==> src/rtl/register_writeback_if.sv <==
// Writeback-side bundle between execute, read stage and the register file owner.
// Carries commit requests, scoreboard reservations and source checks.
interface register_writeback_if;
  logic        wbValidIn;
  logic        wbReadyOut;
  logic [3:0]  destRegIn;
  logic        destRegValidIn;
  logic [63:0] destValIn;
  logic [3:0]  destRegSpecialIn;
  logic        destRegSpecialValidIn;
  logic [63:0] destValSpecialIn;
  logic        reserveValidIn;
  logic [3:0]  reserveRegIn;
  logic        reserveSpecialValidIn;
  logic [3:0]  reserveSpecialRegIn;
  logic [3:0]  checkReg1In;
  logic [3:0]  checkReg2In;
  logic        checkReg1ValidIn;
  logic        checkReg2ValidIn;
  logic [63:0] registerFileOut [16];
  logic        wbStallOut;
  logic [31:0] commitCountOut;

  modport master (
    output wbValidIn, destRegIn, destRegValidIn, destValIn,
           destRegSpecialIn, destRegSpecialValidIn, destValSpecialIn,
           reserveValidIn, reserveRegIn, reserveSpecialValidIn, reserveSpecialRegIn,
           checkReg1In, checkReg2In, checkReg1ValidIn, checkReg2ValidIn,
    input  wbReadyOut, registerFileOut, wbStallOut, commitCountOut
  );

  modport slave (
    input  wbValidIn, destRegIn, destRegValidIn, destValIn,
           destRegSpecialIn, destRegSpecialValidIn, destValSpecialIn,
           reserveValidIn, reserveRegIn, reserveSpecialValidIn, reserveSpecialRegIn,
           checkReg1In, checkReg2In, checkReg1ValidIn, checkReg2ValidIn,
    output wbReadyOut, registerFileOut, wbStallOut, commitCountOut
  );
endinterface

==> src/rtl/register_writeback.sv <==
// Architectural register file with writeback commit (incl. dual RDX:RAX destination)
// and a per-register pending-write scoreboard that stalls the read stage.
module register_writeback #(
  parameter logic [63:0] RESET_RSP = 64'h0,
  parameter int          PEND_W    = 2
) (
  input logic            clk,
  input logic            reset,
  register_writeback_if.slave bus
);

  typedef enum logic {IDLE, SECOND} state_e;

  localparam logic [PEND_W-1:0] PEND_MAX = '1;
  localparam logic [PEND_W-1:0] PEND_ONE = {{(PEND_W-1){1'b0}}, 1'b1};

  state_e            state_q, state_d;
  logic [63:0]       regFile_q [16];
  logic [PEND_W-1:0] pend_q [16];
  logic [PEND_W-1:0] pend_d [16];
  logic [3:0]        specReg_q, specReg_d;
  logic [63:0]       specVal_q, specVal_d;
  logic [31:0]       commitCount_q;

  logic              accept;
  logic              wrEn;
  logic [3:0]        wrReg;
  logic [63:0]       wrVal;

  // At most one register write per cycle: a dual distinct commit is split over IDLE and SECOND.
  always_comb begin
    state_d        = state_q;
    specReg_d      = specReg_q;
    specVal_d      = specVal_q;
    wrEn           = 1'b0;
    wrReg          = 4'd0;
    wrVal          = 64'd0;
    accept         = 1'b0;
    bus.wbReadyOut = 1'b0;
    case (state_q)
      IDLE: begin
        bus.wbReadyOut = 1'b1;
        accept         = bus.wbValidIn;
        if (accept) begin
          if (bus.destRegSpecialValidIn &&
              (!bus.destRegValidIn || bus.destRegIn == bus.destRegSpecialIn)) begin
            wrEn  = 1'b1;
            wrReg = bus.destRegSpecialIn;
            wrVal = bus.destValSpecialIn;
          end else if (bus.destRegValidIn) begin
            wrEn  = 1'b1;
            wrReg = bus.destRegIn;
            wrVal = bus.destValIn;
            if (bus.destRegSpecialValidIn) begin
              specReg_d = bus.destRegSpecialIn;
              specVal_d = bus.destValSpecialIn;
              state_d   = SECOND;
            end
          end
        end
      end
      SECOND: begin
        wrEn    = 1'b1;
        wrReg   = specReg_q;
        wrVal   = specVal_q;
        state_d = IDLE;
      end
      default: state_d = IDLE;
    endcase
  end

  // A reserve into a saturated counter is dropped and stalls the read stage instead.
  always_comb begin
    logic resv;
    logic full;
    logic commit;
    logic inc;
    bus.wbStallOut = 1'b0;
    for (int r = 0; r < 16; r++) begin
      resv   = (bus.reserveValidIn && bus.reserveRegIn == 4'(r)) ||
               (bus.reserveSpecialValidIn && bus.reserveSpecialRegIn == 4'(r));
      full   = (pend_q[r] == PEND_MAX);
      commit = wrEn && (wrReg == 4'(r));
      inc    = resv && !full;
      pend_d[r] = pend_q[r];
      if (resv && full) begin
        bus.wbStallOut = 1'b1;
      end
      if (inc && !commit) begin
        pend_d[r] = pend_q[r] + PEND_ONE;
      end else if (!inc && commit && pend_q[r] != '0) begin
        pend_d[r] = pend_q[r] - PEND_ONE;
      end
    end
    if (bus.checkReg1ValidIn && pend_q[bus.checkReg1In] != '0) begin
      bus.wbStallOut = 1'b1;
    end
    if (bus.checkReg2ValidIn && pend_q[bus.checkReg2In] != '0) begin
      bus.wbStallOut = 1'b1;
    end
  end

  always_ff @(posedge clk or posedge reset) begin
    if (reset) begin
      state_q       <= IDLE;
      specReg_q     <= 4'd0;
      specVal_q     <= 64'd0;
      commitCount_q <= 32'd0;
      for (int i = 0; i < 16; i++) begin
        pend_q[i] <= '0;
      end
    end else begin
      state_q   <= state_d;
      specReg_q <= specReg_d;
      specVal_q <= specVal_d;
      if (accept) begin
        commitCount_q <= commitCount_q + 32'd1;
      end
      for (int i = 0; i < 16; i++) begin
        pend_q[i] <= pend_d[i];
      end
    end
  end

  // R4 is the stack pointer and comes out of reset at RESET_RSP.
  always_ff @(posedge clk or posedge reset) begin
    if (reset) begin
      for (int i = 0; i < 16; i++) begin
        regFile_q[i] <= (i == 4) ? RESET_RSP : 64'd0;
      end
    end else if (wrEn) begin
      regFile_q[wrReg] <= wrVal;
    end
  end

  assign bus.registerFileOut = regFile_q;
  assign bus.commitCountOut  = commitCount_q;

endmodule
==> src/flat_wrapper.sv <==
// flat-port wrapper written by rule: the top's interface ports become plain ports
module register_writeback_flat 
#(
  parameter logic [63:0] RESET_RSP = 64'h0,
  parameter int          PEND_W    = 2
)
  (clk, reset, bus_wbValidIn, bus_destRegIn, bus_destRegValidIn, bus_destValIn, bus_destRegSpecialIn, bus_destRegSpecialValidIn, bus_destValSpecialIn, bus_reserveValidIn, bus_reserveRegIn, bus_reserveSpecialValidIn, bus_reserveSpecialRegIn, bus_checkReg1In, bus_checkReg2In, bus_checkReg1ValidIn, bus_checkReg2ValidIn, bus_wbReadyOut, bus_registerFileOut, bus_wbStallOut, bus_commitCountOut);
  register_writeback_if bus_i ();
  input logic clk;
  input logic reset;
  input wire logic [$bits(bus_i.wbValidIn)-1:0] bus_wbValidIn;
  input wire logic [$bits(bus_i.destRegIn)-1:0] bus_destRegIn;
  input wire logic [$bits(bus_i.destRegValidIn)-1:0] bus_destRegValidIn;
  input wire logic [$bits(bus_i.destValIn)-1:0] bus_destValIn;
  input wire logic [$bits(bus_i.destRegSpecialIn)-1:0] bus_destRegSpecialIn;
  input wire logic [$bits(bus_i.destRegSpecialValidIn)-1:0] bus_destRegSpecialValidIn;
  input wire logic [$bits(bus_i.destValSpecialIn)-1:0] bus_destValSpecialIn;
  input wire logic [$bits(bus_i.reserveValidIn)-1:0] bus_reserveValidIn;
  input wire logic [$bits(bus_i.reserveRegIn)-1:0] bus_reserveRegIn;
  input wire logic [$bits(bus_i.reserveSpecialValidIn)-1:0] bus_reserveSpecialValidIn;
  input wire logic [$bits(bus_i.reserveSpecialRegIn)-1:0] bus_reserveSpecialRegIn;
  input wire logic [$bits(bus_i.checkReg1In)-1:0] bus_checkReg1In;
  input wire logic [$bits(bus_i.checkReg2In)-1:0] bus_checkReg2In;
  input wire logic [$bits(bus_i.checkReg1ValidIn)-1:0] bus_checkReg1ValidIn;
  input wire logic [$bits(bus_i.checkReg2ValidIn)-1:0] bus_checkReg2ValidIn;
  output wire logic [$bits(bus_i.wbReadyOut)-1:0] bus_wbReadyOut;
  output wire logic [$bits(bus_i.registerFileOut)-1:0] bus_registerFileOut;
  output wire logic [$bits(bus_i.wbStallOut)-1:0] bus_wbStallOut;
  output wire logic [$bits(bus_i.commitCountOut)-1:0] bus_commitCountOut;
  assign bus_i.wbValidIn = bus_wbValidIn;
  assign bus_i.destRegIn = bus_destRegIn;
  assign bus_i.destRegValidIn = bus_destRegValidIn;
  assign bus_i.destValIn = bus_destValIn;
  assign bus_i.destRegSpecialIn = bus_destRegSpecialIn;
  assign bus_i.destRegSpecialValidIn = bus_destRegSpecialValidIn;
  assign bus_i.destValSpecialIn = bus_destValSpecialIn;
  assign bus_i.reserveValidIn = bus_reserveValidIn;
  assign bus_i.reserveRegIn = bus_reserveRegIn;
  assign bus_i.reserveSpecialValidIn = bus_reserveSpecialValidIn;
  assign bus_i.reserveSpecialRegIn = bus_reserveSpecialRegIn;
  assign bus_i.checkReg1In = bus_checkReg1In;
  assign bus_i.checkReg2In = bus_checkReg2In;
  assign bus_i.checkReg1ValidIn = bus_checkReg1ValidIn;
  assign bus_i.checkReg2ValidIn = bus_checkReg2ValidIn;
  assign bus_wbReadyOut = bus_i.wbReadyOut;
  assign bus_registerFileOut = {>>{bus_i.registerFileOut}};
  assign bus_wbStallOut = bus_i.wbStallOut;
  assign bus_commitCountOut = bus_i.commitCountOut;
  register_writeback #(.RESET_RSP(RESET_RSP), .PEND_W(PEND_W)) u_core (.clk(clk), .reset(reset), .bus(bus_i));
endmodule
==> config.mk <==
export PLATFORM = ihp-sg13g2
export DESIGN_NAME = register_writeback_flat
export DESIGN_NICKNAME = d
export VERILOG_FILES = /design/src/rtl/register_writeback_if.sv /design/src/rtl/register_writeback.sv /design/src/flat_wrapper.sv
export SDC_FILE = /design/constraint.sdc
export NUM_CORES = 2
export LEC_CHECK = 0
export BUFFER_PORTS_ARGS = -buffer_cell sg13g2_buf_1
export CAP_MARGIN = 25
export CORE_ASPECT_RATIO = 0.5
export CORE_MARGIN = 25
export CORE_UTILIZATION = 45
export CTS_BUF_LIST = sg13g2_buf_4
export CTS_CLUSTER_SIZE = 6
export DETAILED_ROUTE_END_ITERATION = 8
export PLACE_DENSITY = 0.81
export SLEW_MARGIN = 20
export SYNTH_ARGS = -nofsm -noshare
export SYNTH_HDL_FRONTEND = slang
export SYNTH_SLANG_ARGS = --single-unit
==> constraint.sdc <==
create_clock -name clk -period 22.4 [get_ports clk]
set_clock_uncertainty 0.05 [all_clocks]
set_input_delay 1.12 -clock clk [delete_from_list [all_inputs] [get_ports clk]]
set_output_delay 1.12 -clock clk [all_outputs]
set_load 0.05 [all_outputs]
After elaboration in Yosys (flattened, before gate mapping)
Index checks and enable logic that the tools add are counted.
{"block": "word_totals", "regBits": 1157, "inputBits": 161}
{"block": "classes", "n_reduce_logical": 236, "bitwise_logic": 5, "order_cmp": 4, "n_addsub": 33, "muxes": 78, "eq_ne": 62}
{"operator": "bitwise mux 1024 bit", "n": 1}
{"operator": "demux 64 bit (select 4 bit)", "n": 1}
{"operator": "2-to-1 mux 64 bit", "n": 4}
{"operator": "logical AND 1 bit", "n": 132}
{"operator": "case mux 64 bit (2 select lines)", "n": 1}
{"operator": "equality test 4 bit, second input constant", "n": 24}
{"operator": "2-to-1 mux 2 bit", "n": 36}
{"operator": "nonzero test 2 bit", "n": 34}
{"operator": "zero test 1 bit", "n": 49}
{"operator": "equality test 4 x 3 -> 1 bit, second input constant", "n": 12}
{"operator": "adder 2 x 1 -> 2 bit, second input constant", "n": 16}
{"operator": "adder 32 x 1 -> 32 bit, second input constant", "n": 1}
{"operator": "equality test 2 bit, second input constant", "n": 16}
{"operator": "subtractor 2 x 1 -> 2 bit, second input constant", "n": 16}
{"operator": "2-to-1 mux 1 bit", "n": 27}
{"operator": "equality test 4 x 2 -> 1 bit, second input constant", "n": 6}
{"operator": "logical OR 1 bit", "n": 17}
{"operator": "binary-select mux 2 bit (select 4 bit)", "n": 2}
{"operator": "greater-or-equal comparator 5 bit, second input constant", "n": 3}
{"operator": "inverter 4 -> 5 bit", "n": 3}
{"operator": "equality test 4 x 1 -> 1 bit, second input constant", "n": 3}
{"operator": "zero test 4 bit", "n": 3}
{"operator": "2-to-1 mux 4 bit", "n": 3}
{"operator": "case mux 4 bit (2 select lines)", "n": 1}
{"operator": "other kinds (5)", "n": 7}

Longest topological paths before layout
{"block": "depth", "depth_word": 22, "mapped_depth": 13}

Least setup slack after synthesis
No wires, ideal clock.
{"block": "synth_path", "kind": "input port to output port", "start": "input bus_reserveSpecialRegIn[0]", "end": "output bus_wbStallOut", "arrival_time_ps": 2224, "path_buffers": 3, "setup_slack_ps": 19006, "cell_stages": 10, "required_time_ps": 21230, "path_cell_list": "buf_1 > nand3b_1 > buf_1 > nor2_1 > a21o_1 > buf_1 > nand3_1 > nand4_1 > nor4_1 > nand2_1"}
{"block": "synth_via", "elab_chain_len": 22, "elab_cells_between_ends": 82, "classes_between": "15 x eq/ne; 18 x mux; 49 x reduce/logical"}
{"item": "from (decl)", "line": "flat_wrapper.sv:21", "source": "input wire logic [$bits(bus_i.reserveSpecialRegIn)-1:0] bus_reserveSpecialRegIn;"}
{"item": "zero test 4 bit", "line": "register_writeback.sv:81", "source": "(bus.reserveSpecialValidIn && bus.reserveSpecialRegIn == 4'(r));"}
{"item": "logical AND 1 bit", "line": "register_writeback.sv:81"}
{"item": "logical OR 1 bit", "line": "register_writeback.sv:80", "source": "resv = (bus.reserveValidIn && bus.reserveRegIn == 4'(r)) ||"}
{"item": "logical AND 1 bit", "line": "register_writeback.sv:86", "source": "if (resv && full) begin"}
{"item": "2-to-1 mux 1 bit (15 in series)", "line": "register_writeback.sv:86"}
{"item": "2-to-1 mux 1 bit *", "line": "register_writeback.sv:86"}
{"item": "2-to-1 mux 1 bit *", "line": "register_writeback.sv:95", "source": "if (bus.checkReg1ValidIn && pend_q[bus.checkReg1In] != '0) begin"}
{"item": "2-to-1 mux 1 bit *", "line": "register_writeback.sv:98", "source": "if (bus.checkReg2ValidIn && pend_q[bus.checkReg2In] != '0) begin"}
{"item": "to (decl)", "line": "flat_wrapper.sv:28", "source": "output wire logic [$bits(bus_i.wbStallOut)-1:0] bus_wbStallOut;"}
Every way passes the cells marked *; elsewhere a longest branch is shown, timed or not.

Worst setup path after layout
{"block": "layout_path", "start": "input bus_destRegSpecialIn[3]", "end": "register u_core.regFile_q, in the netlist u_core.bus.registerFileOut[998]"}
{"block": "layout_via", "elab_chain_len": 12, "elab_cells_between_ends": 19, "classes_between": "2 x order compare; 1 x eq/ne; 12 x mux; 1 x bitwise; 3 x reduce/logical"}
{"item": "from (decl)", "line": "flat_wrapper.sv:15", "source": "input wire logic [$bits(bus_i.destRegSpecialIn)-1:0] bus_destRegSpecialIn;"}
{"item": "equality test 4 bit", "line": "register_writeback.sv:46", "source": "(!bus.destRegValidIn || bus.destRegIn == bus.destRegSpecialIn)) begin"}
{"item": "logical OR 1 bit", "line": "register_writeback.sv:46"}
{"item": "logical AND 1 bit", "line": "register_writeback.sv:45", "source": "if (bus.destRegSpecialValidIn &&"}
{"item": "2-to-1 mux 4 bit", "line": "register_writeback.sv:45"}
{"item": "2-to-1 mux 4 bit", "line": "register_writeback.sv:44", "source": "if (accept) begin"}
{"item": "case mux 4 bit (2 select lines)", "line": "register_writeback.sv:40", "source": "case (state_q)"}
{"item": "inverter 4 -> 5 bit (implied by the code)", "line": "register_writeback.sv:132", "source": "regFile_q[wrReg] <= wrVal;"}
{"item": "greater-or-equal comparator 5 bit (implied by the code) / less-than comparator 5 x 1 -> 1 bit (equally long branches)", "line": "register_writeback.sv:132"}
{"item": "logical AND 1 bit (implied by the code)", "line": "register_writeback.sv:132"}
{"item": "2-to-1 mux 64 bit (implied by the code)", "line": "register_writeback.sv:132"}
{"item": "demux 64 bit (select 4 bit)", "line": "register_writeback.sv:132"}
{"item": "bitwise mux 1024 bit", "line": "register_writeback.sv:132"}
{"item": "to (signal, indexed assignment)", "line": "register_writeback.sv:129", "source": "regFile_q[i] <= (i == 4) ? RESET_RSP : 64'd0;"}
{"item": "to (signal, indexed assignment)", "line": "register_writeback.sv:132"}
{"item": "to (decl)", "line": "register_writeback.sv:18", "source": "logic [63:0] regFile_q [16];"}
Several ways; a longest one is shown, not always the timed one.
A chain may end at the register's enable or synchronous reset.

==> flow_metrics.env <==
export IMPL_outcome="complete, but fails checks"
export IMPL_violations="fanout limit"
export IMPL_core_area_mm2=0.190
export IMPL_rr_worst_depth=16
export IMPL_avgSynthCellArea_um2=19.5
export IMPL_maxSlewHeadroom_pct=65.0
export IMPL_post_cts_resized=0
export IMPL_total_power_mw=5.90
export IMPL_dr_wl_metal3_um=113000
export IMPL_cts_setup_buffers=0
export IMPL_vias_per_cell=6.64
export IMPL_wl_per_cell_um=42.1
export IMPL_final_core_util_pct=52.1
export IMPL_whs_path_depth=1
export IMPL_ys_top_cells_by_count="1192 x nand2_1, 1157 x dfrbpq_1, 1130 x o21ai_1"
export IMPL_grt_ovfl_total=0
export IMPL_die_h_um=361
export IMPL_synthFlopType="dfrbpq_1"
export IMPL_synth_cells=4443
export IMPL_n_antenna_cell=0
export IMPL_tightest_slew_ns=0.878
export IMPL_highest_layer="Metal5"
export IMPL_pin_count=1219
export IMPL_io_buffers=1218
export IMPL_taps=0
export IMPL_ys_types=33
export IMPL_placed_cell_area_mm2=0.0953
export IMPL_required_ns=22.86
export IMPL_grt_pass1_wl_um=353000
export IMPL_cts_tree="done"
export IMPL_drtAntennaViolNets=0
export IMPL_vias=40877
export IMPL_drc=0
export IMPL_cts_buffers=246
export IMPL_critPathMaxFanout=8
export IMPL_cts_buffer_depth=4
export IMPL_syn_cell_area_mm2=0.0868
export IMPL_setup_viol=0
export IMPL_syn_nets=4604
export IMPL_area_delta_synth_final_pct=14.2
export IMPL_drv_fanout=1
export IMPL_drt_wl_total_um=259000
export IMPL_place_hpwl_um=214000
export IMPL_fin_nets=6296
export IMPL_dpl_worst_slack_ns=17.87
export IMPL_h_tree_depth=5
export IMPL_synth_seq_area_share_pct=65.3
export IMPL_tns_ns=0
export IMPL_yosysTopAreaCell="dfrbpq_1"
export IMPL_reg2reg_to="u_core.bus.registerFileOut[314]$_DFFE_PP0P_"
export IMPL_drt_iter0_drc=3903
export IMPL_criticalPathCategory="input port to flop"
export IMPL_crit_path_end_kind="flop"
export IMPL_placedCellCount=5887
export IMPL_grt_max_degree=17
export IMPL_grt_pass1_vias=38496
export IMPL_antenna_found_initial=11
export IMPL_hold_viol=0
export IMPL_dr_pass1_iters=5
export IMPL_grtUsageTotal_pct=13.1
export IMPL_die_w_um=671
export IMPL_start_kind="input port"
export IMPL_yosys_top_cells_area="dfrbpq_1 65%, o21ai_1 12%, nand2_1 10%"
export IMPL_leakage_nw=6240
export IMPL_worstPathArrival_ns=4.27
export IMPL_place_congestion=0.587
export IMPL_min_period_over_period_pct=17.0
export IMPL_ys_ff_latch=1157
export IMPL_hold_path_class="flop to flop"
export IMPL_cp_endpoint="u_core.bus.registerFileOut[998]$_DFFE_PP0P_"
export IMPL_row_count=81
export IMPL_r2r_start="u_core.state_q$_DFF_PP0_"
export IMPL_clkTransAtPathRegs_ns=0.05
export IMPL_yosysMostFrequentCell="nand2_1"
export IMPL_ir_drop_mv=1.12
export IMPL_setup_ws_ns=18.59
export IMPL_hold_buffers=0
export IMPL_r2r_setup_slack_ns=19.02
export IMPL_cts_sinks=1157
export IMPL_maxCapViolations=0
export IMPL_yosys_area_top_type_share_pct=65.3
export IMPL_root_buffer="buf_4"
export IMPL_dieArea_mm2=0.242
export IMPL_powerDensity_mw_per_mm2=59.5
export IMPL_min_period_ns=3.81
export IMPL_slew_viol_final=0
export IMPL_rsz0062_at_grt="false"
export IMPL_wl_metal4_um=17900
export IMPL_start_util_pct=45.7
export IMPL_drive_gt1_share_pct=4.28
export IMPL_fin_area_mm2=0.0991
export IMPL_hold_worst_slack_ns=0.228
export IMPL_stdcell_count=6152
export IMPL_fmax_ghz=0.262
export IMPL_setup_worst_path_start="bus_destRegSpecialIn[3]"
export IMPL_wl_metal2_um=128000
export IMPL_yosys_warnings=1
export IMPL_clock_latency_ns=0.67
==> registers in the layout, indices dropped and copies added, names as in the netlist <==
signal	count
u_core.pend_q	32
u_core.bus.commitCountOut	32
u_core.specReg_q	4
u_core.specVal_q	64
u_core.state_q	1
u_core.bus.registerFileOut	1024
==> cells in the final DEF, fill, tap and decap left out, drive strengths merged, types with 2 or more instances in the layout <==
cell	count
buf	2195
nand2	1192
dfrbpq	1157
o21ai	1130
a22oi	83
mux2	79
inv	56
xnor2	36
a21oi	33
nor2	32
nand4	29
nand3	29
xor2	16
and2	12
or3	12
a21o	10
nor3	10
mux4	9
nand3b	8
and4	7
nand2b	6
nor2b	6
and3	2
==> kinds of logic (layout without fill, tap and decap cells) <==
| group | count (synthesis) | in the layout | share of synthesized area (%) |
|---|---|---|---|
| AO/OA/AOI/OAI | 1256 | 1256 | 13.3 |
| multiplexers | 88 | 88 | 2.05 |
| flip-flops | 1157 | 1157 | 65.3 |
| XOR/XNOR | 52 | 52 | 0.870 |
| buffers and inverters | 542 | 2251 | 6.67 |
| AND/OR/NAND/NOR | 1348 | 1348 | 11.8 |
==> worst min path at each step <==
stage / startpoint / end / slack [ns]
final: u_core.bus.commitCountOut[31]$_DFFE_PP0P_ / u_core.bus.commitCountOut[31]$_DFFE_PP0P_ / 0.23
after global routing: u_core.bus.registerFileOut[414]$_DFFE_PP0P_ / u_core.bus.registerFileOut[414]$_DFFE_PP0P_ / 0.24
after global placement: u_core.bus.commitCountOut[31]$_DFFE_PP0P_ / u_core.bus.commitCountOut[31]$_DFFE_PP0P_ / 0.22
after detailed placement: u_core.bus.commitCountOut[31]$_DFFE_PP0P_ / u_core.bus.commitCountOut[31]$_DFFE_PP0P_ / 0.22
after floorplan: u_core.specVal_q[28]$_DFFE_PP0P_ / u_core.specVal_q[28]$_DFFE_PP0P_ / 0.25
after CTS: u_core.bus.commitCountOut[31]$_DFFE_PP0P_ / u_core.bus.commitCountOut[31]$_DFFE_PP0P_ / 0.23
==> final cells by class <==
cell class              instances  area, µm²
clock buffers                 251       3640
multi-input cells            2744      24300
flip-flops and latches       1157      56700
repair buffers               1944      14100
inverters                      42        229
fillers                     10228      90900
clock inverters                14       99.8
==> critical path: stages <==
cell and delay (ns):
buf_1 0.14, xnor2_1 0.13, nand4_1 0.40, mux2_1 0.26, a22oi_1 0.10, or4_1 0.24, buf_1 0.22, buf_1 0.24
buf_1 0.20, buf_1 0.19, buf_1 0.19, buf_1 0.21, buf_1 0.17, buf_1 0.17, buf_1 0.18, nand2_1 0.08
o21ai_1 0.04
==> report_power, final <==
group,switching [mW],internal (mW)
sequential,0.198,3.40
clock,0.509,0.415
combinational,1.11,0.260
total,1.82,4.07
==> per-layer routing <==
metal,vias to the layer above,track usage (%)
Metal5,-,0
Metal4,52,0.777
Metal3,1885,20.9
Metal1,19122,-
Metal2,19818,32.0
Note: power is estimated with default switching activity, not from simulation.
